--- config.mk ---
export PLATFORM = asap7
export DESIGN_NAME = apb_program_loader
export DESIGN_NICKNAME = d
export VERILOG_FILES = /design/src/rtl/apb_program_loader.sv
export SDC_FILE = /design/constraint.sdc
export NUM_CORES = 1
export LEC_CHECK = 0
export BUFFER_PORTS_ARGS = -buffer_cell BUFx2_ASAP7_75t_R
export CAP_MARGIN = 20
export CORE_ASPECT_RATIO = 2
export CORE_MARGIN = 2
export CORE_UTILIZATION = 40
export CORNER = BC
export DETAILED_ROUTE_END_ITERATION = 10
export HOLD_SLACK_MARGIN = 15.0
export PLACE_DENSITY = 0.74
export SLEW_MARGIN = 0
export SYNTH_ARGS = -nofsm -noshare
export SYNTH_HDL_FRONTEND = slang
export SYNTH_SLANG_ARGS = --single-unit
--- constraint.sdc ---
# times in ps, capacitances in fF
create_clock -name clk -period 245 [get_ports clk]
set_input_delay 36.75 -clock clk [delete_from_list [all_inputs] [get_ports clk]]
set_output_delay 36.75 -clock clk [all_outputs]
set_load 2 [all_outputs]
--- src/rtl/apb_program_loader.sv ---
// -----------------------------------------------------------------------------
// apb_program_loader
//
// Turns host-side load commands into single APB transfers on the core's
// program-load port. Each accepted command produces exactly one response.
// A sequence of commands is framed by instruction_load_start, which rises when
// the first command is accepted and falls after the response to the command
// tagged cmd_last. load_done pulses together with that final response.
//
// Optional feature (macro APB_LOAD_VERIFY_EN):
//   every aligned write is followed by a readback of the same address. The
//   response carries the value read back, and rsp_err flags a mismatch
//   against the written data.
//
// Ports:
//   clk, rst                  clock, synchronous active-low reset
//   cmd_valid/cmd_ready       host command handshake
//   cmd_write/addr/wdata/last command payload
//   rsp_valid/rsp_rdata/err   one-cycle response (rdata 0 for writes)
//   pselect/pwrite/pready     APB control, pready is the access strobe
//   paddr/pwdata/prdata       APB address and data (core addr_in/data_in/data_out)
//   instruction_load_start    load window
//   load_done                 one-cycle pulse at the end of the load
//   dbg_state                 current FSM state, for observation only
// -----------------------------------------------------------------------------
module apb_program_loader #(
    parameter int DATA_LENGTH    = 32,
    parameter int ADDRESS_LENGTH = 32,
    parameter int RD_LATENCY     = 2
) (
    input  logic                      clk,
    input  logic                      rst,
    input  logic                      cmd_valid,
    output logic                      cmd_ready,
    input  logic                      cmd_write,
    input  logic [ADDRESS_LENGTH-1:0] cmd_addr,
    input  logic [DATA_LENGTH-1:0]    cmd_wdata,
    input  logic                      cmd_last,
    output logic                      rsp_valid,
    output logic [DATA_LENGTH-1:0]    rsp_rdata,
    output logic                      rsp_err,
    output logic                      pselect,
    output logic                      pwrite,
    output logic                      pready,
    output logic [ADDRESS_LENGTH-1:0] paddr,
    output logic [DATA_LENGTH-1:0]    pwdata,
    input  logic [DATA_LENGTH-1:0]    prdata,
    output logic                      instruction_load_start,
    output logic                      load_done,
    output logic [2:0]                dbg_state
);

    typedef enum logic [2:0] {
        IDLE    = 3'd0,
        SETUP   = 3'd1,
        ACCESS  = 3'd2,
        RD_WAIT = 3'd3,
        RESP    = 3'd4
    } state_t;

    // The wait counter counts RD_LATENCY-1 down to 0, so RD_WAIT lasts
    // exactly RD_LATENCY cycles.
    localparam logic [3:0] WAIT_INIT = 4'(RD_LATENCY - 1);

    state_t state, state_next;

    logic                      alive;      // low for the first cycle after reset
    logic                      write_q;
    logic                      last_q;
    logic                      verify_q;   // in the readback pass of a write
    logic                      err_q;
    logic [ADDRESS_LENGTH-1:0] addr_q;
    logic [DATA_LENGTH-1:0]    wdata_q;
    logic [DATA_LENGTH-1:0]    rdata_q;
    logic [3:0]                wait_cnt;
    logic                      load_start_q;

    logic accept;
    logic misaligned;
    logic write_pass;  // ACCESS belongs to the write pass of a write command

    // Handshake: a command transfers on a rising edge where cmd_valid and
    // cmd_ready are both high. The source holds cmd_valid and the payload
    // steady until that edge; cmd_ready is only ever high in IDLE.
    assign accept     = cmd_valid && cmd_ready;
    assign misaligned = (cmd_addr[1:0] != 2'b00);
    assign write_pass = write_q && !verify_q;

    assign paddr                  = addr_q;
    assign pwdata                 = wdata_q;
    assign instruction_load_start = load_start_q;
    assign dbg_state              = state;

    // -------------------------------------------------------------------------
    // State register
    // -------------------------------------------------------------------------
    always_ff @(posedge clk) begin
        if (!rst) begin
            state <= IDLE;
        end else begin
            state <= state_next;
        end
    end

    // -------------------------------------------------------------------------
    // Next state and state-decoded outputs
    // -------------------------------------------------------------------------
    always_comb begin
        state_next = state;
        cmd_ready  = 1'b0;
        pselect    = 1'b0;
        pready     = 1'b0;
        pwrite     = 1'b0;
        rsp_valid  = 1'b0;
        rsp_err    = 1'b0;
        rsp_rdata  = '0;
        load_done  = 1'b0;

        case (state)
            IDLE: begin
                // Held off for the first cycle after reset so every output
                // reads 0 right after the reset edge.
                cmd_ready = alive;
                if (accept) begin
                    state_next = misaligned ? RESP : SETUP;
                end
            end
            SETUP: begin
                pselect = 1'b1;
                pwrite  = write_pass;
                state_next = ACCESS;
            end
            ACCESS: begin
                pselect = 1'b1;
                pready  = 1'b1;
                pwrite  = write_pass;
                if (write_pass) begin
`ifdef APB_LOAD_VERIFY_EN
                    state_next = SETUP;
`else
                    state_next = RESP;
`endif
                end else begin
                    state_next = RD_WAIT;
                end
            end
            RD_WAIT: begin
                if (wait_cnt == 4'd0) begin
                    state_next = RESP;
                end
            end
            RESP: begin
                rsp_valid  = 1'b1;
                rsp_err    = err_q;
                rsp_rdata  = rdata_q;
                load_done  = last_q;
                state_next = IDLE;
            end
            default: begin
                state_next = IDLE;
            end
        endcase
    end

    // -------------------------------------------------------------------------
    // Command latch, read capture, wait counter and load window
    // -------------------------------------------------------------------------
    always_ff @(posedge clk) begin
        if (!rst) begin
            alive        <= 1'b0;
            write_q      <= 1'b0;
            last_q       <= 1'b0;
            verify_q     <= 1'b0;
            err_q        <= 1'b0;
            addr_q       <= '0;
            wdata_q      <= '0;
            rdata_q      <= '0;
            wait_cnt     <= '0;
            load_start_q <= 1'b0;
        end else begin
            alive <= 1'b1;

            if (accept) begin
                write_q      <= cmd_write;
                last_q       <= cmd_last;
                addr_q       <= cmd_addr;
                wdata_q      <= cmd_wdata;
                verify_q     <= 1'b0;
                rdata_q      <= '0;
                err_q        <= misaligned;
                load_start_q <= 1'b1;
            end

            if (state == ACCESS) begin
                if (write_pass) begin
`ifdef APB_LOAD_VERIFY_EN
                    verify_q <= 1'b1;
`endif
                end else begin
                    wait_cnt <= WAIT_INIT;
                end
            end

            if (state == RD_WAIT) begin
                if (wait_cnt == 4'd0) begin
                    rdata_q <= prdata;
`ifdef APB_LOAD_VERIFY_EN
                    // Only the readback pass of a write is compared.
                    if (write_q) begin
                        err_q <= (prdata != wdata_q);
                    end
`endif
                end else begin
                    wait_cnt <= wait_cnt - 4'd1;
                end
            end

            // The window closes on the edge that ends the final response.
            if (state == RESP && last_q) begin
                load_start_q <= 1'b0;
            end
        end
    end

endmodule
==> summary.txt, run 1 <==
Worst setup path
  • Slowest cell on crit path: DFFHQNx2
  • RR Startpoint: dbg_state[0]
  • CP max stage delay: a little under 50 ps
  • Worst path buffer plus inverter count: 3
  • WP depth: 5
  • Type of the worst setup path: register to output port
  • R2R Path End: rdata_q[10]
  • Worst Path Arrival: roughly 200 ps
  • Crit path cell chain: BUFx3 -> BUFx3 -> XOR2x2 -> AND3x1 -> BUFx2
  • Cell mode on critical path: BUFx3
  • R2R cell count: 6
  • Worst setup EP type: output port
  • Crit-path max FO: 10
  • Reg2Reg Setup Slack: 34 ps
  • Setup crit start kind: register
  • Setup crit start: dbg_state[0]
  • Crit path max-delay family: buffers and inverters
  • Req. time, crit path: around 210 ps
  • Crit path to: pwrite

Hold path
  • Min-delay src: cmd_last
  • Worst hold path type: input pin to register

GRT
  • Largest net degree at the start of global routing: between 60 and 70
  • M4 usage in global routing: 5.30%
  • GR M3 Demand/Resource: between 10 and 15%
  • Vias in the first global route: ~5400
  • M2 global-route usage: roughly 13%
  • Congestion Overflow GR: 0
  • First-pass GRT wire length: between 2 and 3 mm
  • Total global-route track usage: 7.30%
  • Most Crowded Layer GR: M3

STA
  • Clk_skew: approximately 3.0 ps
  • Hold Violations, Final: 0
  • Slew headroom: a little over two thirds
  • Pins Over Slew Limit: 0
  • Final TNS setup: 0 ps
  • Max frequency: roughly 4.2 GHz
  • Fin crit share: 97.0%
  • Tmin final: 238 ps
  • Unrepaired setup endpoints after global routing: no
  • Final setup fails: 0
  • Worst Tran Pin Value: 94.4 ps

Place
  • Gp weighted congestion: between 0.5 and 0.6
  • I/O Buffers: ~210
  • Placed Cells: 812
  • Detailed Place HPWL: 1.39 mm

Floorplan
  • Die W: 13.1 um
  • Chip height: around 22 um
  • Placement Rows: 66
  • Starting Density: about two fifths
  • DIE AREA: 292 um^2
  • Core ar.: around 160 um^2
  • Ports: between 200 and 250

Finish
  • Final design utilization: between 50% and 60%
  • Layout Cells excl Fill: ~900
  • Share of cells above drive strength 1: about three fifths
  • Final #Nets: between 800 and 900
  • Area of the multi-input gates: between 20 and 30 um^2
  • Register Area: about 32 um^2
  • Number of diodes: 0
  • Area delta synth->final: 35.3%
  • Fillers: 827

Route
  • # DRC: 0
  • DR iter-0 viols: a little under 100
  • Vias: between 5000 and 6000
  • Antenna viol nets, final: 0
  • 1st-pass router iterations: 4
  • DRT Wirelength: 1.79 mm
  • Routed WL per cell: ~2 um
  • Drt via density: 6.08

Power
  • Net Sw Frac: between 20% and 30%
  • Sw power: roughly 340 uW
  • Clock share of power: approximately 28%
  • Max VDD drop: between 3000 and 4000 uV
  • Seq pwr share: 52.3%
  • Static leakage: approximately 56 nW
  • Internal power: ~1.0 mW
  • Gate power share: between 10% and 20%
  • Pwr dens: around 15000 nW/um^2

Clock tree
  • Sink Count: 108
  • CTS tree: done
  • Clock Pin Slew Worst Setup and Hold Paths: roughly 21 ps
  • CTS Root Cell: BUFx4
  • Worst-Skew Late Latency: slightly below 50 ps
  • CTS Buf Count: 9
  • Max Buffers Root-to-Sink: 2
  • H-tree depth: 3

Yosys
  • Largest cells by area after synthesis: DFFHQNx1, OA211x2, NOR2x1
  • Post-synthesis sequential area ratio: 47.3%
  • Synthesized net count: about 600
  • Area leader, netlist: DFFHQNx1
  • Synth warn: 1
  • Library cells used by synthesis: 27
  • Syn_area_per_cell: roughly 0.13 um^2
  • Syn Inst Count: 504
  • Share of the synthesized area in the top cell type: between 40 and 50%
  • Post-synthesis cell area: ~67 um^2
  • Synthesized flop and latch total: roughly 110

Job
  • Max-cap violations: 0

Outcome
  • Status: finished, final reports clean
## cells by family after synthesis
kind of cell / share of synthesized area, %
compound gates: 19.3
buf+inv: 10.5
simple gates: 22.6
xor+xnor: 0.241
flops: 47.3
## layout by cell type (no fill, tap or decap)
cell / count
DFFHQNx2: 3
INVx2: 1
AND4x1: 3
AO32x1: 33
OR2x2: 66
OR5x1: 1
AOI211x1: 1
OR3x1: 6
NAND3x2: 1
BUFx4: 9
DFFHQNx1: 105
AND5x2: 1
BUFx12: 3
OAI21x1: 2
NOR3x1: 1
OA211x2: 69
AND4x2: 1
BUFx3: 11
AND3x1: 3
NOR2x1: 69
OA21x2: 3
AO21x1: 3
XOR2x2: 1
AND2x2: 3
BUFx2: 275
NOR2x2: 1
NAND2x1: 9
INVx1: 76
BUFx6f: 4
## final cells by class
type                       instances  area share, %
inverter                          77           3.75
clock buffer                      15           2.04
tap                              132           4.27
multi-input combinational        277           31.2
sequential                       108           35.0
timing repair buffer             287           23.7
## worst min path at each step
stage	cells after the start	endpoint	slack [ps]
6_report	3	last_q	17
5_1_grt	3	last_q	15
4_1_cts	3	last_q	16
3_5_place_dp	1	instruction_load_start	41
3_3_place_gp	1	instruction_load_start	40
2_1_floorplan	0	alive	28
## registers in the layout, indices dropped and copies added, names as in the netlist, 3 cells and up
signal     count
dbg_state      3
paddr         32
pwdata        32
rdata_q       32
wait_cnt       4
## layer usage
metal,wire length [um],up-vias
M1,-,2178
M2,567,2789
M3,819,360
M4,255,120
M5,145,0
M6,0,0
M7,0,-
## repair_timing
item,in CTS,in global routing
hold buffers,65,0
setup endpoints to repair,26,21
setup buffers,1,3
hold endpoints to repair,33,0
resized for setup,3,0
## power groups by stage
stage	combinational (mW)	clock, mW	sequential (mW)
final	0.263	0.390	0.717
after global routing	0.276	0.414	0.718
after CTS	0.261	0.398	0.719
after floorplan	0.157	0	0.742
after global placement	0.236	0	0.745
after detailed placement	0.237	0	0.745
## cells in the mapped netlist, drive strengths merged
| library cell | count |
|---|---|
| BUF | 42 |
| OA211 | 69 |
| OAI21 | 2 |
| AO21 | 3 |
| NAND2 | 9 |
| AO32 | 33 |
| NAND3 | 1 |
| AOI211 | 1 |
| OA21 | 3 |
| OR3 | 6 |
| NOR3 | 1 |
| AND3 | 3 |
| AND5 | 1 |
| NOR2 | 70 |
| OR5 | 1 |
| AND4 | 4 |
| XOR2 | 1 |
| OR2 | 66 |
| DFFHQN | 108 |
| INV | 77 |
| AND2 | 3 |
## metrics by stage
stage	power, mW	cell area [um^2]	hold WS, ps	worst slack [ps]
floorplan	0.900	66.6	27.6	40.2
CTS	1.38	89.8	16.1	2.07
global placement	0.980	83.1	40.5	40.6
global route	1.41	90.1	15.0	0.775
detailed placement	0.983	83.1	41.3	37.1
finish	1.37	90.1	17.5	7.31
## tightest hold or removal path: cells and delay by family
family | cells | cell delay (ps)
buffers and inverters | 2 | 23
AOI/OAI and AO/OA | 1 | 21
No activity file was read; power rests on OpenSTA's default activity.
==> run 2, diff against run 1 <==
Clock period 245 ps to 295 ps, I/O delays scaled along.
==> run 2 against run 1 <==
Effect of this change:
- register-to-register slack improved by 26 ps
- sequential power is 17% lower
- cell count down 4.1%
- wire length unchanged
- first-iteration DRC count increased by 27%
- design area shrank 3.3%
- power shrank 18%
- worst hold slack better by 1.8 ps
- sequential share of layout area is 1.1 points higher
- worst setup slack improved by 14 ps
- global-route usage about the same
- critical endpoint is now rsp_rdata[7]
- largest cell class unchanged
==> summary.txt, run 2 (synthesis results as in run 1) <==
Power
  • Sw power: roughly 280 uW
  • Clock share of power: 28.2%
  • Net Sw Frac: around a quarter
  • Max VDD drop: 3480 uV
  • Gate power share: a little under a fifth
  • Pwr dens: ~13000 nW/um^2
  • Static leakage: around 54 nW
  • Seq pwr share: a little over half
  • Internal power: 836 uW
  • Total power: 1.12 mW

Route
  • Drt via density: just over 6
  • Antenna viol nets, final: 0
  • M3 WL: 818 um
  • DRT Wirelength: about 1.8 mm
  • # DRC: 0
  • Vias: 5279
  • DR iter-0 viols: approximately 130
  • Routed WL per cell: approximately 2.1 um
  • M4 WL: 256 um
  • M2 WL: approximately 570 um
  • 1st-pass router iterations: 4

Place
  • I/O Buffers: around 210
  • Detailed Place HPWL: between 1 and 1.5 mm
  • Gp weighted congestion: approximately 0.57

Finish
  • Leading cell types in the layout, fill and taps excluded: BUFx2, DFFHQNx1, INVx1
  • Share of cells above drive strength 1: 56.7%
  • Number of diodes: 0
  • Final design utilization: 54.2%
  • Area delta synth->final: 30.9%
  • Final #Nets: 824
  • Commonest non-fill, non-tap cell in the layout: BUFx2
  • Fillers: between 800 and 900

STA
  • Unrepaired setup endpoints after global routing: no
  • Final TNS setup: 0 ps
  • Clk_skew: between 2 and 3 ps
  • Slew headroom: 64.0%
  • Hold Violations, Final: 0
  • Pins Over Slew Limit: 0
  • Tmin final: about 270 ps
  • Fin crit share: between 90 and 100%
  • Final setup fails: 0
  • Max frequency: between 3 and 4 GHz
  • Worst Tran Pin Value: between 100 and 150 ps

Floorplan
  • Starting Density: around two fifths
  • Placement Rows: 66
  • Die W: between 10 and 15 um
  • Ports: around 210
  • DIE AREA: around 290 um^2
  • Core ar.: about 160 um^2
  • Chip height: ~22 um

Worst setup path
  • Worst setup EP type: output port
  • Worst path buffer plus inverter count: 2
  • Crit-path max FO: 21
  • Req. time, crit path: between 200 and 300 ps
  • Type of the worst setup path: register to output port
  • Setup crit start kind: register
  • Crit path max-delay family: flip-flops
  • Crit path cell chain: NAND2x1 -> OR2x2 -> BUFx6f -> NOR2x1 -> BUFx2
  • Worst Path Arrival: 230 ps
  • Slowest cell on crit path: DFFHQNx1
  • CP max stage delay: 62 ps

Job
  • Max-cap violations: 0

GRT
  • Largest net degree at the start of global routing: 47
  • Congestion Overflow GR: 0
  • First-pass GRT wire length: between 2 and 3 mm
  • Vias in the first global route: roughly 5200
  • Total global-route track usage: 7.26%

Clock tree
  • Sink Count: ~110
  • Post-CTS setup buffers: 0
  • Max Buffers Root-to-Sink: 2
  • CTS Buf Count: 9
  • # hold bufs at CTS: 33
  • CTS Root Cell: BUFx4
  • CTS tree: done
  • Worst-Skew Late Latency: just under 50 ps
  • Clock Pin Slew Worst Setup and Hold Paths: 21 ps
  • Resized Gates After CTS: 0
  • H-tree depth: 3

Hold path
  • Worst hold path type: input pin to register

Outcome
  • Status: finished, final reports clean
## run 2: cell count changes in the layout (fill, tap and decap cells not counted), sizes merged
cell / before / now
BUF: 302 / 265
## run 2: stage by stage
stage | area, um^2 | hold WS [ps] | instances | setup WS (ps)
2_1_floorplan | 66.6 | 35.1 | 504 | 82.7
3_3_place_gp | 83.0 | 40.7 | 811 | 68.2
3_5_place_dp | 83.0 | 41.2 | 811 | 64.7
4_1_cts | 87.1 | 17.5 | 859 | 21.8
5_1_grt | 87.1 | 16.3 | 859 | 11.7
6_report | 87.1 | 19.3 | 859 | 21.0
## run 2: per-layer routing
layer | global-route usage, % | vias up | share of wire, %
M1 | - | 2104 | -
M2 | 12.4 | 2661 | 32
M3 | 14.0 | 397 | 46
M4 | 5.18 | 117 | 14
M5 | 4.15 | 0 | 8.0
M6 | 0 | 0 | 0
M7 | 0 | - | 0
## run 2: power by group through the flow
| stage | combinational, mW | clock, mW | sequential [mW] |
|---|---|---|---|
| 6_report | 0.206 | 0.316 | 0.596 |
| 3_5_place_dp | 0.197 | 0 | 0.619 |
| 4_1_cts | 0.208 | 0.320 | 0.597 |
| 2_1_floorplan | 0.131 | 0 | 0.616 |
| 5_1_grt | 0.217 | 0.336 | 0.598 |
| 3_3_place_gp | 0.196 | 0 | 0.618 |
## run 2: area by class of cell
cell class | count | area (um^2) | share of cell area [%]
clock buffer | 15 | 1.76 | 2.02
inverter | 77 | 3.38 | 3.88
multi-input combinational | 277 | 28.1 | 32.3
sequential | 108 | 31.5 | 36.1
tap | 132 | 3.85 | 4.42
timing repair buffer | 250 | 18.5 | 21.3
## run 2: path summary, 6_finish.rpt
path | startpoint | end | slack [ps] | depth (start not counted)
hold / removal | prdata[29] | rdata_q[29] | 19 | 3
setup reg to reg | dbg_state[2] | pwdata[17] | 59 | 3
hold reg to reg | instruction_load_start | instruction_load_start | 41 | 1
setup / recovery | dbg_state[1] | rsp_rdata[7] | 21 | 5
## run 2: worst register-to-register path: stages, from the launching register on
cell and delay, ps:
DFFHQNx1 70, AND5x2 61, BUFx6f 36, OA211x2 60
==> run 3, diff against run 2 <==
Settings changed: CTS_BUF_LIST set to BUFx8_ASAP7_75t_R.
==> run 3 against run 2 <==
Effect of this change:
- maximum frequency is 3.7% higher
- first-iteration DRC count is 11% lower
- combinational power hardly changed
- flip-flop and latch count stayed put
- cell count is 1.3% lower
- clock power is 10% higher
- worst setup slack better by 9.9 ps
- global-route usage is 0.14 points lower
- non-clock buffer count is 11 lower
- largest cell class unchanged
==> summary.txt, run 3 (synthesis results as in run 1) <==
Outcome
  • Status: finished, final reports clean

Worst setup path
  • Setup crit start kind: register
  • R2R Path End: pwdata[7]
  • RR Startpoint: dbg_state[2]
  • R2R cell count: 3
  • Worst path buffer plus inverter count: 2
  • Crit path to: rsp_rdata[7]
  • Slowest cell on crit path: DFFHQNx1
  • Reg2Reg Setup Slack: a little under 60 ps
  • Crit path cell chain: NAND2x1 -> OR2x2 -> BUFx6f -> NOR2x1 -> BUFx2
  • WP depth: 5
  • Crit path max-delay family: simple AND/OR/NAND/NOR gates
  • Crit-path max FO: 21
  • Worst Path Arrival: between 200 and 250 ps
  • Type of the worst setup path: register to output port
  • Worst setup EP type: output port
  • CP max stage delay: 61 ps
  • Req. time, crit path: approximately 250 ps
  • Setup crit start: dbg_state[1]

STA
  • Unrepaired setup endpoints after global routing: no
  • Tmin final: roughly 260 ps
  • Pins Over Slew Limit: 0
  • Clk_skew: approximately 2.6 ps
  • Hold Violations, Final: 0
  • Worst Tran Pin Value: slightly above 100 ps
  • Final setup fails: 0
  • Slew headroom: approximately two thirds
  • Fin crit share: about nine tenths
  • Max frequency: 3.79 GHz
  • Final TNS setup: 0 ps

GRT
  • Total global-route track usage: about 7.1%
  • Largest net degree at the start of global routing: 47
  • First-pass GRT wire length: 2.69 mm
  • Vias in the first global route: just over 5000
  • Congestion Overflow GR: 0

Place
  • Placed Cells: about 810
  • Gp weighted congestion: roughly 0.57
  • I/O Buffers: 207
  • Detailed Place HPWL: around 1.4 mm

Finish
  • Final #Nets: 813
  • Area delta synth->final: 30.2%
  • Area of the multi-input gates: ~28 um^2
  • Register Area: approximately 31 um^2
  • Commonest non-fill, non-tap cell in the layout: BUFx2
  • Number of diodes: 0
  • Fillers: between 800 and 900
  • Leading cell types in the layout, fill and taps excluded: BUFx2, DFFHQNx1, INVx1
  • Layout Cells excl Fill: roughly 850
  • Share of cells above drive strength 1: between 50% and 60%

Power
  • Pwr dens: around 13000 nW/um^2
  • Total power: between 1 and 1.5 mW
  • Static leakage: around 54 nW
  • Max VDD drop: roughly 4300 uV

Floorplan
  • Core ar.: 161 um^2
  • Chip height: between 20 and 25 um
  • DIE AREA: a little under 300 um^2
  • Die W: around 13 um
  • Starting Density: about two fifths
  • Placement Rows: 66
  • Ports: 208

Route
  • Vias: around 5200
  • 1st-pass router iterations: 3
  • # DRC: 0
  • Antenna viol nets, final: 0
  • DRT Wirelength: ~1.8 mm
  • DR iter-0 viols: approximately 110
  • Drt via density: about 6.2
  • Routed WL per cell: just over 2 um

Clock tree
  • Clock Pin Slew Worst Setup and Hold Paths: between 10 and 15 ps
  • Worst-Skew Late Latency: around 42 ps
  • Max Buffers Root-to-Sink: 2
  • CTS tree: done
  • Sink Count: between 100 and 150
  • CTS Buf Count: 9
  • Resized Gates After CTS: 0
  • CTS Root Cell: BUFx8
  • H-tree depth: 3

Hold path
  • Min-delay src: prdata[26]
  • Worst hold path type: input pin to register

Job
  • Max-cap violations: 0
-- run 3: changes by cell type in the layout (fill, tap and decap cells not counted), sizes merged --
| cell | previous run | this run |
|---|---|---|
| INV | 77 | 81 |
| BUF | 265 | 250 |
-- run 3: worst reg2reg max path, stage delays in order (launching register included) --
cell and delay (ps):
DFFHQNx1 68, AND5x2 61, BUFx6f 36, OA211x2 62
-- run 3: area by class of cell --
type	count	share of cell area [%]
clock inverter	4	0.235
inverter	77	3.90
timing repair buffer	239	20.5
sequential	108	36.3
multi-input combinational	277	32.4
tap	132	4.44
clock buffer	11	2.22
-- run 3: worst min path at each step --
| stage | endpoint | cells after the start |
|---|---|---|
| finish | rdata_q[26] | 2 |
| global route | rdata_q[26] | 2 |
| CTS | rdata_q[27] | 2 |
| detailed placement | instruction_load_start | 1 |
| global placement | instruction_load_start | 1 |
| floorplan | alive | 0 |
-- run 3: what timing repair did --
action | 4_1_cts | 5_1_grt
hold buffers | 19 | 3
hold endpoints to repair | 19 | 3
setup buffers | 0 | 0
-- run 3: routing by layer --
metal	up-vias	share of wire, %	routed length, um	GRT usage, %
M5	0	8.5	149	4.30
M7	-	0	0	0
M4	116	14	252	5.23
M2	2651	32	558	12.0
M1	2082	-	-	-
M6	0	0	0	0
M3	384	45	802	13.7
-- run 3: where the power goes --
| group | switching, mW | internal [mW] | total (mW) |
|---|---|---|---|
| Clock | 0.177 | 0.172 | 0.349 |
| Combinational | 0.0990 | 0.104 | 0.203 |
| Sequential | 0.0109 | 0.589 | 0.600 |
| Total | 0.287 | 0.866 | 1.15 |
-- run 3: metrics by stage --
step	setup slack, ps	area, um^2	util [%]	hold slack [ps]
finish	30.8	86.7	54.0	16.0
CTS	31.3	86.5	53.8	15.1
global placement	68.2	83.0	51.6	40.7
global route	22.2	86.7	54.0	15.0
detailed placement	64.7	83.0	51.6	41.2
floorplan	82.7	66.6	-	35.1
